<file path="src/rtl/palette_rgb_lut.sv">
`default_nettype none
// +----------------------------------------------------------------------------+
// | palette_rgb_lut                                                            |
// | Run-time loadable palette: coded pixel index -> 24-bit RGB, with per-entry |
// | blink and blanking. Two-stage pipeline feeding the VGA DAC.                |
// | Revision: 1.0                                                              |
// +----------------------------------------------------------------------------+
module palette_rgb_lut #(
  parameter int          IDX_W        = 2,
  parameter int          BLINK_FRAMES = 30,
  parameter logic [23:0] BLINK_RGB    = 24'h000000
) (
  input  logic             clk,
  input  logic             rst_n,
  input  logic [IDX_W-1:0] codedColor,
  input  logic             pix_valid_i,
  input  logic             blank_i,
  input  logic             frame_start_i,
  input  logic             wr_en,
  input  logic [IDX_W-1:0] wr_addr,
  input  logic [23:0]      wr_data,
  input  logic             wr_blink,
  output logic [23:0]      RGB,
  output logic             pix_valid_o,
  output logic             blink_phase_o
);

  localparam int          DEPTH    = 2 ** IDX_W;
  localparam logic [7:0]  CNT_LAST = 8'(BLINK_FRAMES - 1);

  logic [23:0]      pal [DEPTH];
  logic [DEPTH-1:0] blink;

  logic [IDX_W-1:0] s1_idx;
  logic             s1_valid;
  logic             s1_blank;

  logic [7:0]       frame_cnt;
  logic             blink_phase;
  logic [23:0]      rgb_next;

  function automatic logic [23:0] reset_color(input int i);
    case (i)
      0:       return 24'hF73800;
      1:       return 24'hFFA600;
      2:       return 24'hABFFFB;
      default: return 24'h000000;
    endcase
  endfunction

  // One register pair per entry; no read bypass, so a same-cycle read sees the old value.
  generate
    for (genvar g = 0; g < DEPTH; g++) begin : g_entry
      logic [23:0] color;
      logic        blink_en;

      always_ff @(posedge clk or negedge rst_n) begin
        if (!rst_n) begin
          color    <= reset_color(g);
          blink_en <= 1'b0;
        end else if (wr_en && (wr_addr == IDX_W'(g))) begin
          color    <= wr_data;
          blink_en <= wr_blink;
        end
      end

      assign pal[g]   = color;
      assign blink[g] = blink_en;
    end
  endgenerate

  // Global blink timer: phase flips each time the frame count wraps.
  always_ff @(posedge clk or negedge rst_n) begin
    if (!rst_n) begin
      frame_cnt   <= 8'd0;
      blink_phase <= 1'b1;
    end else if (frame_start_i) begin
      if (frame_cnt == CNT_LAST) begin
        frame_cnt   <= 8'd0;
        blink_phase <= ~blink_phase;
      end else begin
        frame_cnt <= frame_cnt + 8'd1;
      end
    end
  end

  always_comb begin
    rgb_next = pal[s1_idx];
    if (s1_blank || !s1_valid) begin
      rgb_next = 24'h000000;
    end else if (blink[s1_idx] && !blink_phase) begin
      rgb_next = BLINK_RGB;
    end
  end

  always_ff @(posedge clk or negedge rst_n) begin
    if (!rst_n) begin
      s1_idx      <= '0;
      s1_valid    <= 1'b0;
      s1_blank    <= 1'b0;
      RGB         <= 24'h000000;
      pix_valid_o <= 1'b0;
    end else begin
      s1_idx      <= codedColor;
      s1_valid    <= pix_valid_i;
      s1_blank    <= blank_i;
      RGB         <= rgb_next;
      pix_valid_o <= s1_valid;
    end
  end

  assign blink_phase_o = blink_phase;

endmodule
`default_nettype wire

</file>
<file path="config.mk">
export PLATFORM = ihp-sg13g2
export DESIGN_NAME = palette_rgb_lut
export DESIGN_NICKNAME = d
export VERILOG_FILES = /design/src/rtl/palette_rgb_lut.sv
export SDC_FILE = /design/constraint.sdc
export NUM_CORES = 1
export LEC_CHECK = 0
export BUFFER_PORTS_ARGS = -buffer_cell sg13g2_buf_2
export CELL_PAD_IN_SITES_DETAIL_PLACEMENT = 0
export CELL_PAD_IN_SITES_GLOBAL_PLACEMENT = 2
export CORE_MARGIN = 20
export CORE_UTILIZATION = 30
export DETAILED_ROUTE_END_ITERATION = 8
export PLACE_DENSITY = 0.67
export SYNTH_ARGS = -nofsm -noshare
export SYNTH_HDL_FRONTEND = slang
export SYNTH_SLANG_ARGS = --single-unit
</file>
<file path="constraint.sdc">
create_clock -name clk -period 1.6 [get_ports clk]
set_clock_uncertainty 0.2 [all_clocks]
set_input_delay 0.08 -clock clk [delete_from_list [all_inputs] [get_ports clk]]
set_output_delay 0.08 -clock clk [all_outputs]
set_load 0.01 [all_outputs]
</file>
<file path="ihp-sg13g2_excerpts/config.mk">
# From ihp-sg13g2/config.mk (excerpt)
# A value set with ?= is a default, which the design's own settings replace.
export DONT_USE_CELLS += \
sg13g2_lgcp_1 \
sg13g2_sighold \
sg13g2_slgcp_1 \
sg13g2_dfrbp_2
export CORE_MARGIN ?= 17.5
export PLACE_DENSITY ?= 0.65
export MIN_ROUTING_LAYER    ?= Metal2
export MAX_ROUTING_LAYER    ?= Metal5
</file>
<file path="ihp-sg13g2_excerpts/tech.lef">
# From ihp-sg13g2/lef/sg13g2_tech.lef (excerpt)
LAYER Metal1
  TYPE ROUTING ;
  DIRECTION HORIZONTAL ;
  PITCH 0.42 ;
  WIDTH 0.16 ;
END Metal1
LAYER Metal2
  TYPE ROUTING ;
  DIRECTION VERTICAL ;
  PITCH 0.48 ;
  WIDTH 0.20 ;
END Metal2
LAYER Metal3
  TYPE ROUTING ;
  DIRECTION HORIZONTAL ;
  PITCH 0.42 ;
  WIDTH 0.20 ;
END Metal3
LAYER Metal4
  TYPE ROUTING ;
  DIRECTION VERTICAL ;
  PITCH 0.48 ;
  WIDTH 0.20 ;
END Metal4
LAYER Metal5
  TYPE ROUTING ;
  DIRECTION HORIZONTAL ;
  PITCH 0.42 ;
  WIDTH 0.20 ;
END Metal5
# From ihp-sg13g2/lef/sg13g2_stdcell.lef (excerpt)
SITE CoreSite
  CLASS CORE ;
  SIZE 0.48 BY 3.78 ;
END CoreSite
</file>
<file path="ihp-sg13g2_excerpts/setRC.tcl">
# From ihp-sg13g2/setRC.tcl (excerpt)
# Resistance in kohm and capacitance in pF, per um of wire. Final timing uses extracted values instead.
set_layer_rc -layer Metal2 -resistance 2.53519E-03 -capacitance 1.69121E-04
set_layer_rc -layer Metal3 -resistance 1.54329E-03 -capacitance 1.82832E-04
set_layer_rc -layer Metal4 -resistance 6.31424E-04 -capacitance 1.66454E-04
set_layer_rc -layer Metal5 -resistance 6.84051E-04 -capacitance 8.57431E-05
set_wire_rc -signal -resistance 2.07259E-03 -capacitance 1.73072E-04
set_wire_rc -clock -resistance 2.48603E-03 -capacitance 1.44812E-04
</file>
<file path="ihp-sg13g2_excerpts/cells.lib">
/* Excerpt of the cell library that the flow read, with its values unchanged. Cells: for some kinds
   of gate, the type with the most total area after synthesis (run 1). It also covers part of the
   worst setup path after synthesis (run 1). Delay tables are given for some arcs of that path, cut
   to the rows and columns near its slews and loads. Of an arc's conditions, only those that set its
   delay on the path are kept. The other tables are samples, cut to their first index points.
   Everything else is left out. */
/* ihp-sg13g2/lib/sg13g2_stdcell_typ_1p20V_25C.lib */
library (sg13g2_stdcell_typ_1p20V_25C) {
  delay_model : table_lookup;
  capacitive_load_unit (1,pf);
  leakage_power_unit : "1pW";
  time_unit : "1ns";
  voltage_unit : "1V";
  input_threshold_pct_fall : 50;
  input_threshold_pct_rise : 50;
  nom_temperature : 25;
  nom_voltage : 1.2;
  output_threshold_pct_fall : 50;
  output_threshold_pct_rise : 50;
  slew_lower_threshold_pct_fall : 20;
  slew_lower_threshold_pct_rise : 20;
  slew_upper_threshold_pct_fall : 80;
  slew_upper_threshold_pct_rise : 80;
  operating_conditions (sg13g2_stdcell_typ_1p20V_25C) {
    process : 1;
    temperature : 25;
    voltage : 1.2;
  }
  lu_table_template (TIMING_DELAY_7x7ds1) {
    variable_1 : input_net_transition;
    variable_2 : total_output_net_capacitance;
  }
  power_lut_template (passive_POWER_7x1ds1) {
    variable_1 : input_transition_time;
  }
  cell (sg13g2_a221oi_1) {
    area : 14.5152;
    pin (Y) {
      direction : "output";
      function : "!((A1*A2)+(B1*B2)+C1)";
      timing () {
        related_pin : "A2";
        timing_sense : negative_unate;
        timing_type : combinational;
        when : "(A1 * B1 * !B2 * !C1)";
        cell_rise (TIMING_DELAY_7x7ds1) {
          index_1 ("0.0186, 0.0966, 0.174");
          index_2 ("0.001, 0.0234");
          values ( \
            "0.118621, 0.318279", \
            "0.148888, 0.349803", \
            "0.16945, 0.373222" \
          );
        }
      }
    }
    pin (A1) {
      direction : "input";
      capacitance : 0.00296655;
    }
    pin (A2) {
      direction : "input";
      capacitance : 0.00300247;
    }
    pin (B1) {
      direction : "input";
      capacitance : 0.00292453;
    }
    pin (B2) {
      direction : "input";
      capacitance : 0.00302059;
    }
    pin (C1) {
      direction : "input";
      capacitance : 0.0028559;
    }
  }
  cell (sg13g2_buf_16) {
    area : 45.36;
    pin (X) {
      direction : "output";
      function : "A";
      timing () {
        related_pin : "A";
        timing_sense : positive_unate;
        timing_type : combinational;
        cell_rise (TIMING_DELAY_7x7ds1) {
          index_1 ("0.0186, 0.0966");
          index_2 ("0.001, 0.3744");
          values ( \
            "0.0559696, 0.129942", \
            "0.09361, 0.168776" \
          );
        }
      }
    }
    pin (A) {
      direction : "input";
      capacitance : 0.0170499;
    }
  }
  cell (sg13g2_buf_4) {
    area : 14.5152;
    pin (X) {
      direction : "output";
      function : "A";
      timing () {
        related_pin : "A";
        timing_sense : positive_unate;
        timing_type : combinational;
        cell_rise (TIMING_DELAY_7x7ds1) {
          index_1 ("0.0966, 0.174, 0.3294");
          index_2 ("0.001, 0.0936");
          values ( \
            "0.112562, 0.189354", \
            "0.142069, 0.221334", \
            "0.186016, 0.270647" \
          );
        }
      }
    }
    pin (A) {
      direction : "input";
      capacitance : 0.00370215;
    }
  }
  cell (sg13g2_buf_8) {
    area : 23.5872;
    pin (X) {
      direction : "output";
      function : "A";
      timing () {
        related_pin : "A";
        timing_sense : positive_unate;
        timing_type : combinational;
        cell_rise (TIMING_DELAY_7x7ds1) {
          index_1 ("0.0186, 0.0966");
          index_2 ("0.001, 0.1872, 0.312");
          values ( \
            "0.0558704, 0.128711, 0.172578", \
            "0.0936785, 0.167695, 0.211413" \
          );
        }
      }
    }
    pin (A) {
      direction : "input";
      capacitance : 0.00856578;
    }
  }
  cell (sg13g2_dfrbpq_1) {
    area : 48.9888;
    cell_leakage_power : 510.516;
    pin (Q) {
      direction : "output";
      function : "IQ";
      timing () {
        related_pin : "CLK";
        timing_sense : non_unate;
        timing_type : rising_edge;
        cell_rise (TIMING_DELAY_7x7ds1) {
          index_1 ("0.0186, 0.0966");
          index_2 ("0.001, 0.0234");
          values ( \
            "0.156312, 0.221556", \
            "0.193883, 0.259702" \
          );
        }
      }
    }
    pin (CLK) {
      direction : "input";
      capacitance : 0.00276968;
      internal_power () {
        rise_power (passive_POWER_7x1ds1) {
          index_1 ("0.0186, 0.0966, 0.174");
          values ( \
            "0.0110468, 0.0106605, 0.0106869" \
          );
        }
      }
    }
    pin (D) {
      direction : "input";
      capacitance : 0.00141962;
    }
    pin (RESET_B) {
      direction : "input";
      capacitance : 0.00508666;
    }
    ff (IQ,IQN) {
      clear : "RESET_B'";
      clocked_on : "CLK";
      next_state : "D";
    }
  }
  cell (sg13g2_mux2_1) {
    area : 18.144;
    cell_leakage_power : 246.339;
    pin (X) {
      direction : "output";
      function : "(!S*A0)+(S*A1)";
      timing () {
        related_pin : "S";
        timing_sense : negative_unate;
        timing_type : combinational;
        when : "(A0 * !A1)";
        cell_fall (TIMING_DELAY_7x7ds1) {
          index_1 ("0.0186, 0.0966");
          index_2 ("0.001, 0.0234");
          values ( \
            "0.138607, 0.204684", \
            "0.171992, 0.237997" \
          );
        }
      }
    }
    pin (A0) {
      direction : "input";
      capacitance : 0.00278055;
    }
    pin (A1) {
      direction : "input";
      capacitance : 0.00288461;
    }
    pin (S) {
      direction : "input";
      capacitance : 0.00505031;
    }
  }
  cell (sg13g2_nor2b_2) {
    area : 12.7008;
    pin (Y) {
      direction : "output";
      function : "!(A+!B_N)";
      timing () {
        related_pin : "B_N";
        timing_sense : positive_unate;
        timing_type : combinational;
        cell_rise (TIMING_DELAY_7x7ds1) {
          index_1 ("0.0186, 0.0966");
          index_2 ("0.001, 0.0468");
          values ( \
            "0.0785573, 0.213982", \
            "0.116584, 0.252127" \
          );
        }
      }
    }
    pin (A) {
      direction : "input";
      capacitance : 0.00567165;
    }
    pin (B_N) {
      direction : "input";
      capacitance : 0.00268047;
    }
  }
  cell (sg13g2_o21ai_1) {
    area : 9.072;
    cell_leakage_power : 126.64;
    pin (Y) {
      direction : "output";
      function : "!((A1+A2)*B1)";
    }
    pin (A1) {
      direction : "input";
      capacitance : 0.00337155;
    }
    pin (A2) {
      direction : "input";
      capacitance : 0.0033406;
    }
    pin (B1) {
      direction : "input";
      capacitance : 0.00320963;
    }
  }
}
</file>
[After elaboration in Yosys (flattened, before gate mapping)]
Cells that the tools add are included.
Cells by class
  add/sub/neg operators: 1
  $mul: 0
  divide/modulo/power cells: 0
  magnitude comparators: 2
  equal/unequal tests: 4
  shifts and indexed selects: 0
  multiplexer cells: 8
  bitwise gates (word level): 2
  reductions and logical operators: 10
Operators by type and width (number)
  24-bit two-way mux: 4
  24-bit binary-select mux with 2-bit select: 1
  8-bit by 1-bit adder with 8-bit output (second input constant): 1
  8-bit by 5-bit equality test with 1-bit output (second input constant): 1
  8-bit two-way mux: 1
  1-bit logical AND: 5
  2-bit equality test (second input constant): 2
  3-bit greater-or-equal comparator (second input constant): 1
  2-bit by 3-bit less-than comparator with 1-bit output (second input constant): 1
  2-bit NOT with 3-bit output: 1
  1-bit binary-select mux with 2-bit select: 1
  2-bit by 1-bit equality test with 1-bit output (second input constant): 1
  1-bit zero test: 2
  2-bit zero test: 1
  2-bit AND reduction: 1
  1-bit logical OR: 1
  1-bit two-way mux: 1
  1-bit NOT: 1
Word-level totals
  register bits: 138
  latch bits: 0
  bits in writable memories: 0
  memory bits (read-only): 0
  logic and storage cells: 42
  memories: 0

[Logic depth before layout (Yosys ltp)]
Gate-level depths: netlist (run 1).
  word-level depth: 6
  depth in mapped cells: 6
  depth with buffers taken out: 3

[Worst setup path after synthesis (run 1)]
OpenSTA, ideal clock, no wires.
  path kind: register to register
  start point: register s1_idx[1]
  end point: register RGB[21]
  library setup time: 119 ps
  data arrival time: 894 ps
  data required time: 1281 ps
  setup slack: 387 ps
  cell stages (with the launch flop): 7
  path buffers: 3
  clock period less this slack: 1213 ps
  path through: dfrbpq_1 > buf_16 > mux2_1 > a221oi_1 > buf_4 > buf_8 > nor2b_2
Between the ends
  word-level cells in the longest chain between the ends: 6
  elaborated cells on any way between the ends: 9
  those cells by class: mux: 7; bitwise: 1; reduce/logical: 1
RTL lines
  start: declaration: line 34  | logic [IDX_W-1:0] s1_idx;
  start signal: assignment: line 104  | s1_idx <= codedColor;
  2-bit NOT with 3-bit output (implied by the code): line 88  | rgb_next = pal[s1_idx];
  24-bit binary-select mux with 2-bit select: line 88
  24-bit two-way mux (implied by the code) (2 in a row): line 88
  24-bit two-way mux (*): line 91  | end else if (blink[s1_idx] && !blink_phase) begin
  24-bit two-way mux (*): line 89  | if (s1_blank || !s1_valid) begin
  via rgb_next[21]: line 40  | logic [23:0] rgb_next;
  end signal: assignment: line 107  | RGB <= rgb_next;
  end: declaration: line 23  | output logic [23:0] RGB,
Mark *: on every way through the listed nets, which the timed path passes. The rest lies on a longest branch. The select of a mux whose other input is x is not followed.
A chain may end at the register's enable or synchronous reset.

[Worst setup path in the final report (run 1)]
  start point: input wr_addr[1]
  end point: register g_entry[0].color[22]
Between the ends
  word-level cells in the longest chain between the ends: 2
RTL lines
  start: declaration: line 20  | input logic [IDX_W-1:0] wr_addr,
  2-bit zero test: line 61  | end else if (wr_en && (wr_addr == IDX_W'(g))) begin
  1-bit logical AND: line 61
  end signal: assignment: line 59  | color <= reset_color(g);
  end signal: assignment: line 62  | color <= wr_data;
  end: declaration: line 54  | logic [23:0] color;
No other way between the ends.

[The excerpt's cells in the synthesized netlist (run 1)]
Cells by type
  dfrbpq_1: number 138, total area 6760.5 um2
  mux2_1: number 61, total area 1106.8 um2
  o21ai_1: number 56, total area 508.0 um2
  buf_4: number 4, total area 58.1 um2
  buf_8: number 2, total area 47.2 um2
  buf_16: number 1, total area 45.4 um2
  a221oi_1: number 1, total area 14.5 um2
  nor2b_2: number 1, total area 12.7 um2
  other types (20): number 183, total area 2184.5 um2
  total: number 447, total area 10737.6 um2

[Cell delays on the worst setup path before layout (run 1)]
OpenSTA, ideal clock, no wires.
Launch
  path kind: register to register
  clock arrival at the launching flip-flop: 0.0000 ns
Arc by arc
  dfrbpq_1: timing arc CLK->Q, edge in and out rise->rise, slew at the input 0.0000 ns, load capacitance 0.0173 pF, cell delay 0.1948 ns, output arrival 0.1948 ns
  buf_16: timing arc A->X, edge in and out rise->rise, slew at the input 0.0798 ns, load capacitance 0.0446 pF, cell delay 0.0943 ns, output arrival 0.2891 ns
  mux2_1: timing arc S->X, edge in and out rise->fall, slew at the input 0.0277 ns, load capacitance 0.0030 pF, cell delay 0.1483 ns, output arrival 0.4374 ns
  a221oi_1: timing arc A2->Y, edge in and out fall->rise, slew at the input 0.0353 ns, load capacitance 0.0039 pF, cell delay 0.1506 ns, output arrival 0.5880 ns
  buf_4: timing arc A->X, edge in and out rise->rise, slew at the input 0.1184 ns, load capacitance 0.0266 pF, cell delay 0.1423 ns, output arrival 0.7303 ns
  buf_8: timing arc A->X, edge in and out rise->rise, slew at the input 0.0472 ns, load capacitance 0.0256 pF, cell delay 0.0794 ns, output arrival 0.8097 ns
  nor2b_2: timing arc B_N->Y, edge in and out rise->rise, slew at the input 0.0275 ns, load capacitance 0.0014 pF, cell delay 0.0841 ns, output arrival 0.8938 ns
End of the path
  data arrival time: 0.8938 ns
  data required time: 1.2810 ns
  setup slack: 0.3872 ns

==> impl.org, run 1 <==
** Route
- Average vias per placed instance :: 6.03
- Starting DRC count in detailed routing :: 107
- In the routed design, unresolved DRC markers number 0.
- The first detailed-routing pass took 5 iterations.
- Across all layers, the routed design uses 3862 vias.
- Post-route antenna net violation count :: 0
- Routed length per placed instance :: between 30 and 40 µm
- The routed design has 20.1 mm of wire.

** Job
- # Max-Cap Violations :: 0

** STA
- Once routing completed, OpenROAD measured the worst setup slack at 0.103 ns.
- Crit path time final :: 1.50 ns
- Derived from the worst setup path, the maximum achievable clock frequency is between 0.6 and 0.7 GHz.
- Number of endpoints with negative hold slack in the final report :: 0
- Setup violations, final :: 0
- Total negative setup slack :: 0 ns
- For the pin with the worst max-slew slack, the measured transition is around 0.32 ns.
- Number of max-fanout violations in the final report :: 1
- Setup repair after global routing missed its margin :: false
- Final Slew Violations :: 0
- Final critical-path share of the clock period :: 93.6%
- Measured against its own limit, the worst slew margin works out to slightly below 90%.

** Logic synthesis
- In the synthesized netlist the dominant register cell turns out to be sg13g2_dfrbpq_1.
- After synthesis, the netlist uses 28 different library cells.
- The commonest cells after synthesis are sg13g2_dfrbpq_1, sg13g2_mux2_1, sg13g2_o21ai_1.
- Synthesis warning total :: 1
- Nets in the synthesized netlist :: between 400 and 500
- Of all cell types, the one taking the most synthesized area is sg13g2_dfrbpq_1.
- Most frequent cell after synthesis :: sg13g2_dfrbpq_1
- Top-area cell type share of the netlist area :: 63.0%
- After synthesis, the cell types taking the most area are sg13g2_dfrbpq_1, sg13g2_mux2_1, sg13g2_mux4_1, sg13g2_o21ai_1, sg13g2_nand2_1.
- Counting flops and latches in the post-synthesis netlist gives 138.
- The average instance in the mapped netlist occupies approximately 24 µm².
- Of the synthesized area, sequential elements account for 63.0%.
- In the synthesized netlist, the number of instances is between 400 and 500.
- Post-synthesis cell area :: between 10000 and 15000 µm²

** GRT
- In the global route stage, Metal3 resource usage came out at 8.21%.
- Maximum number of pins on one net before global-route repair :: 17
- Total routing resource utilization after global routing :: around 5.2%
- The first global-routing pass estimated 30.4 mm of wire.
- In this run the most used layer during global routing was Metal2.
- For this run the aggregate overflow at the end of global routing stands at 0.
- Number of global-route vias before repair :: 4249
- In the global route stage, Metal4 resource usage came out at 0%.
- The initial antenna violation count was 0.
- In the global route stage, Metal2 resource usage came out at 13.1%.

** Clock tree
- The tree built by TritonCTS fans out to 138 sinks.
- The longest clock path from root to sink contains 3 buffers.
- CTS placed an instance of sg13g2_buf_8 at the clock tree root.
- In this run the number of H-tree levels came out at 5.
- Buffers inserted during post-CTS setup optimization :: 0
- Clock buffers created by TritonCTS :: 49
- PostCTS Resize Cnt :: 0
- The later pin in the worst-skew pair is clocked with a latency of 0.37 ns.
- For this design, the CTS-stage hold fixing added 42 buffers.
- TritonCTS built the clock tree.
- Clock transition time at the flip-flop clock pins of the worst setup and hold paths :: ~0.02 ns

** Cells and area
- Relative to the synthesized area, the layout overhead comes to 27.5%.
- Final Non-Filler Cells :: 640
- Antenna diode count :: 0
- Share of cells above drive strength 1 :: around 20%
- Number of nets in the layout :: 667

** Pwr
- Peak supply drop :: 7260 µV
- Summed over all cells, the static leakage comes to 1440 nW.
- For this design the ratio of total power to cell area is 793 nW/µm².

** Die
- During I/O placement, the number of pins put on the boundary was 61.
- The die is between 200 and 250 µm tall.
- The die covers 52500 µm².
- Area of the core :: about 35000 µm²
- In this run the horizontal extent of the chip is 229 µm.
- Number of tap cells inserted :: 0
- The floorplan has about 50 rows.
- For this configuration, the core starts out at a cell density of 30.7%.

** Worst setup path
- Data arrives at the worst endpoint at 1.55 ns.
- Of all nets on the critical path, the largest fanout is 7.
- The worst setup path is of the input port to flop kind.
- Data on the critical path is required at its endpoint by 1.65 ns.
- Ordered cell list for the critical path :: dlygate4sd3_1 -> buf_2 -> nand2b_1 -> or2_1 -> buf_1 -> o21ai_1 -> dlygate4sd3_1
- The worst setup path is launched from an input port.
- By instance count, the cell type seen most on the critical path is sg13g2_dlygate4sd3_1.
- STA classifies the critical path endpoint as a flop.
- Among all stages on the critical path, the largest delay is contributed by sg13g2_dlygate4sd3_1.
- Max stage delay on crit path :: 0.38 ns

** Min path
- The min-delay analysis places its worst path in the category flop to flop.

** Place
- Post-Place Worst Slack :: 0.202 ns
- Placed cell count :: 539
- HPWL after DPL :: between 10 and 15 mm
- At the end of routability-driven placement, the weighted congestion stood at 0.479.
- Buffers added on ports :: 60

** Run status
- The flow ran to the end, but the final reports show violations.
- The checks that failed: max-fanout violations.
[cell families (layout without fill, tap and decap cells)]
group / count (synthesis) / after routing / share of synthesized area (%)
compound gates: 59 / 59 / 5.05
xor+xnor: 5 / 5 / 0.676
buf+inv: 69 / 262 / 5.24
flops: 138 / 138 / 63.0
mux: 85 / 85 / 18.8
simple gates: 91 / 91 / 7.25
[layer usage]
metal,routed length [µm],vias to the layer above
Metal1,-,2053
Metal2,11100,1788
Metal3,8940,19
Metal4,54,2
Metal5,13,-
[placed cells by master (no fill, tap or decap)]
cell	netlist	final
sg13g2_mux2_1	61	61
sg13g2_buf_2	15	75
sg13g2_nor3_1	1	1
sg13g2_nand3b_1	3	3
sg13g2_nand3_1	3	3
sg13g2_a221oi_1	1	1
sg13g2_buf_16	1	16
sg13g2_nor2b_1	7	7
sg13g2_and2_1	22	22
sg13g2_xor2_1	1	1
sg13g2_dlygate4sd3_1	0	42
sg13g2_buf_4	4	2
sg13g2_xnor2_1	4	4
sg13g2_inv_1	36	46
sg13g2_mux4_1	24	24
sg13g2_nor2b_2	1	1
sg13g2_o21ai_1	56	56
sg13g2_buf_8	2	34
sg13g2_nand4_1	2	2
sg13g2_nor4_1	3	3
sg13g2_a22oi_1	1	1
sg13g2_nand2_1	40	40
sg13g2_buf_1	11	47
sg13g2_dfrbpq_1	138	138
sg13g2_and3_1	1	1
sg13g2_nand2b_1	4	4
sg13g2_or2_1	3	3
sg13g2_a21oi_1	1	1
sg13g2_nor2_1	1	1
[registers in the layout, indices dropped and copies added, names as in the netlist]
register,count
RGB,24
g_entry.color,96
s1_idx,2
g_entry.blink_en,4
pix_valid_o,1
frame_cnt,8
s1_valid,1
s1_blank,1
blink_phase_o,1
[worst max-delay path, delay by kind of cell]
family | cells | cell delay [ns]
simple gates | 2 | 0.33
buf+inv | 4 | 1.02
compound gates | 1 | 0.11
[through the flow]
stage                     power (mW)  hold WS (ns)  util [%]  area, µm²
after global routing            11.2        0.0138      39.2      13700
after global placement          6.60       -0.0159      32.8      11400
final                           10.9       0.00315      39.2      13700
after detailed placement        6.63       -0.0203      32.8      11400
after floorplan                 6.29       -0.0878         -      10700
after CTS                       10.9       0.00496      39.2      13700
[layout make-up]
type	instances	area, µm²
inverter	36	196
timing repair buffer	167	1760
clock inverter	10	54.4
clock buffer	49	1500
multi-input combinational	240	3410
sequential	138	6760
fill	2101	21300
[where the power goes]
part           total (mW)  switching, mW  internal, mW
combinational        1.00          0.422         0.580
clock                4.22           1.24          2.98
sequential           5.64          0.234          5.41
[path summary, 6_finish.rpt]
path / startpoint / endpoint / slack, ns / cells after the start
max: wr_addr[1] / g_entry[0].color[22] / 0.10 / 7
min in group asynchronous: rst_n / RGB[3] / 0.29 / 3
min: s1_valid / pix_valid_o / 0.003 / 0
max reg2reg: s1_idx[1] / RGB[17] / 0.19 / 5
min reg2reg: s1_valid / pix_valid_o / 0.003 / 0
max in group asynchronous: rst_n / g_entry[2].color[16] / 0.55 / 5
Note: power is estimated with default switching activity, not from simulation.
==> inputs of run 2 (changes only) <==
--- a/config.mk
+++ b/config.mk
@@ -6,12 +6,14 @@
 export NUM_CORES = 1
 export LEC_CHECK = 0
 export BUFFER_PORTS_ARGS = -buffer_cell sg13g2_buf_2
+export CAP_MARGIN = 15
 export CELL_PAD_IN_SITES_DETAIL_PLACEMENT = 0
 export CELL_PAD_IN_SITES_GLOBAL_PLACEMENT = 2
 export CORE_MARGIN = 20
 export CORE_UTILIZATION = 30
+export CTS_CLUSTER_DIAMETER = 80
 export DETAILED_ROUTE_END_ITERATION = 8
-export PLACE_DENSITY = 0.67
+export PLACE_DENSITY = 0.72
 export SYNTH_ARGS = -nofsm -noshare
 export SYNTH_HDL_FRONTEND = slang
 export SYNTH_SLANG_ARGS = --single-unit
==> impl.org, run 2 (synthesized netlist as in run 1, its figures left out) <==
** STA
- The ratio of final minimum period to clock period came to 87.5% (-6.1 points).
- The fmax is 0.714 GHz (+7.0%).
- The max-slew violation count was 0 (unchanged).
- The max-fanout violation count came to 1 (unchanged).
- Setup violations, final :: 0 (unchanged)
- Setup repair after global routing missed its margin :: false
- Normalized max-slew margin :: 85.5% (-1.9 points)
- Crit path time final :: 1.40 ns (-0.0974 ns)
- Total negative setup slack :: 0 ns (unchanged)
- Actual transition at the worst max-transition pin :: 0.364 ns (+0.0485 ns)
- Number of endpoints with negative hold slack in the final report :: 0 (unchanged)

** Route
- Via count :: 3830 (-0.83%)
- Routed length per placed instance :: 31.1 µm (-0.71%)
- Post-route DRC :: 0 (unchanged)
- Post-route antenna net violation count :: 0 (unchanged)
- The DRC marker count from the first detailed-route iteration was 101 (-5.6%).
- The wire length reported by the detailed router is 19.7 mm (-1.6%).
- The mean number of vias per cell came to 6.04 (+0.11%).
- The length of the first detailed-routing pass in iterations came to 4 (-1).

** Cells and area
- Synthesis-to-finish area growth :: 26.8%
- Biggest registers after layout :: g_entry.color: 96 flops, RGB: 24 flops, frame_cnt: 8 flops
- Share of cells above drive strength 1 :: 18.8% (-1.2 points)
- The final-layout fill cell count was 2110 (+0.43%).
- In the layout the commonest cells are sg13g2_dfrbpq_1, sg13g2_buf_2, sg13g2_mux2_1.
- Number of nets in the layout :: 661 (-0.90%)
- g_entry.color holds more flip-flops than any other register.
- Max reg flops :: 96 (unchanged)
- Antenna diode count :: 0 (unchanged)
- The area taken by multi-input logic gates was 3410 µm² (unchanged).
- Most common cell after layout, fill and taps aside :: sg13g2_dfrbpq_1
- The cell area after layout came to 13600 µm² (-0.54%).
- Reg area :: 6760 µm² (unchanged)

** Clock tree
- CTS H-tree depth :: 5 (unchanged)
- Clock transition time at the flip-flop clock pins of the worst setup and hold paths :: 0.03 ns (about the same)
- The post-cts hold buffer count is 42 (unchanged).
- Clock Sink Count :: 138 (unchanged)
- The total of cells resized after clock tree synthesis was 0 (unchanged).
- Clock buffers created by TritonCTS :: 49 (unchanged)
- CTS root buffer :: sg13g2_buf_8
- Buffers from clock root to sink, at most :: 3 (unchanged)
- The number of buffers added for setup after CTS is 0 (unchanged).
- TritonCTS built the clock tree.
- The clock latency on the worst-skew pair was 0.36 ns (about the same).

** Die
- Chip height :: 229 µm (unchanged)
- The die area was 52500 µm² (unchanged).
- The number of top-level pins was 61 (unchanged).
- Number of tap cells inserted :: 0 (unchanged)
- The initial core utilization is 30.7% (unchanged).
- Area of the core :: 34900 µm² (unchanged)
- Floorplan row count :: 49 (unchanged)
- Width of the die :: 229 µm (unchanged)

** Pwr
- The leakage component of the power is 1440 nW (about the same).
- The peak supply drop was 38800 µV (+430%).
- Final Power :: 10.9 mW (about the same)
- Cell area power density :: 798 nW/µm² (+0.60%)

** Place
- Final weighted congestion of routability-driven global placement :: 0.493 (+3.1%)
- Instance area after placement :: 11400 µm² (-0.65%)
- The estimated wirelength of the detail-placed design is 14.3 mm (-1.3%).
- The number of I/O port buffers is 60 (unchanged).

** Worst setup path
- Cell with the largest stage delay on the worst path :: sg13g2_dlygate4sd3_1
- The biggest cell delay along the critical path is 0.46 ns (+0.08 ns).
- The most numerous cell type found on the critical path is sg13g2_dlygate4sd3_1.
- Top delay family on crit path :: buffers and inverters
- The path depth of the worst reg2reg path is 5 (unchanged).
- The number of buffer and inverter stages on the critical path came to 3 (-1).
- Worst Path Class, Setup :: input port to flop
- The largest fanout of any net on the critical path was 4 (-3).
- STA classifies the critical path endpoint as a flop.
- STA classifies the critical path startpoint as an input port.
- The register-to-register setup slack came to 0.24 ns (+0.05 ns).
- The arrival time of data at the critical path endpoint came to 1.45 ns (-0.10 ns).
- The signal on the critical path passes through dlygate4sd3_1 -> buf_2 -> nand2b_1 -> dlygate4sd3_1 -> nor2_1 -> mux2_1.
- The required time of the critical path was 1.65 ns (about the same).
- In this run the critical register-to-register path is launched from s1_idx[1].
- In this run the critical register-to-register path is captured at RGB[21].

** GRT
- The largest net degree at the start of global routing is 17 (unchanged).
- The combined global-route utilization of all metal layers came to 5.15% (-0.043 points).
- Number of global-route vias before repair :: 4258 (+0.21%)
- GRT overflow :: 0 (unchanged)
- Global-route wire length before repair :: 30.2 mm (-0.90%)
- Antenna violations before repair :: 0 (unchanged)

** Job
- The number of max-capacitance violations reported is 0 (unchanged).

** Run status
- Violated checks :: max-fanout violations
- Status :: complete, but fails checks

** Min path
- Worst hold path class :: flop to flop
- The worst hold path begins at s1_valid.
- Worst Hold Depth :: 0 (unchanged)
- For hold timing, the worst endpoint is pix_valid_o.
[run 2: cell types whose count changed in the layout (fill, tap and decap cells not counted), sizes merged]
cell  previous run  this run
buf            174       168
[run 2: worst max-delay path by stage]
stage	from	endpoint	slack, ns	cells after the start
finish	wr_addr[1]	g_entry[0].color[2]	0.20	6
floorplan	s1_idx[1]	RGB[21]	0.39	6
CTS	wr_addr[1]	g_entry[0].color[2]	0.18	6
global placement	s1_idx[1]	RGB[21]	0.24	5
detailed placement	s1_idx[1]	RGB[21]	0.22	5
global route	wr_addr[1]	g_entry[0].color[2]	0.11	6
[run 2: stage by stage]
| step | std cells | utilization, % | hold WS [ns] | setup slack [ns] |
|---|---|---|---|---|
| floorplan | 447 | - | -0.0878 | 0.387 |
| global placement | 533 | 32.5 | -0.0274 | 0.240 |
| detailed placement | 533 | 32.5 | -0.0283 | 0.217 |
| CTS | 634 | 39.0 | 0.00431 | 0.184 |
| global route | 634 | 39.0 | 0.0119 | 0.107 |
| finish | 634 | 39.0 | 0.00218 | 0.200 |
[run 2: final cells by class]
cell class | instances | area share, %
clock buffer | 49 | 11.0
inverter | 36 | 1.44
timing repair buffer | 161 | 12.4
clock inverter | 10 | 0.400
multi-input combinational | 240 | 25.1
sequential | 138 | 49.7
[run 2: report_power, final]
part,internal [mW],switching [mW],total (mW)
combinational,0.575,0.431,1.01
clock,2.98,1.25,4.23
sequential,5.41,0.225,5.63
[run 2: per-layer routing]
metal   part of all wire, %  wire (µm)  vias up  global-route usage [%]
Metal1                    -          -     2043                       -
Metal5                    0          0        -                       0
Metal3                   46       9010       23                    8.70
Metal2                   54      10600     1764                    12.3
Metal4                 0.54        106        0                       0
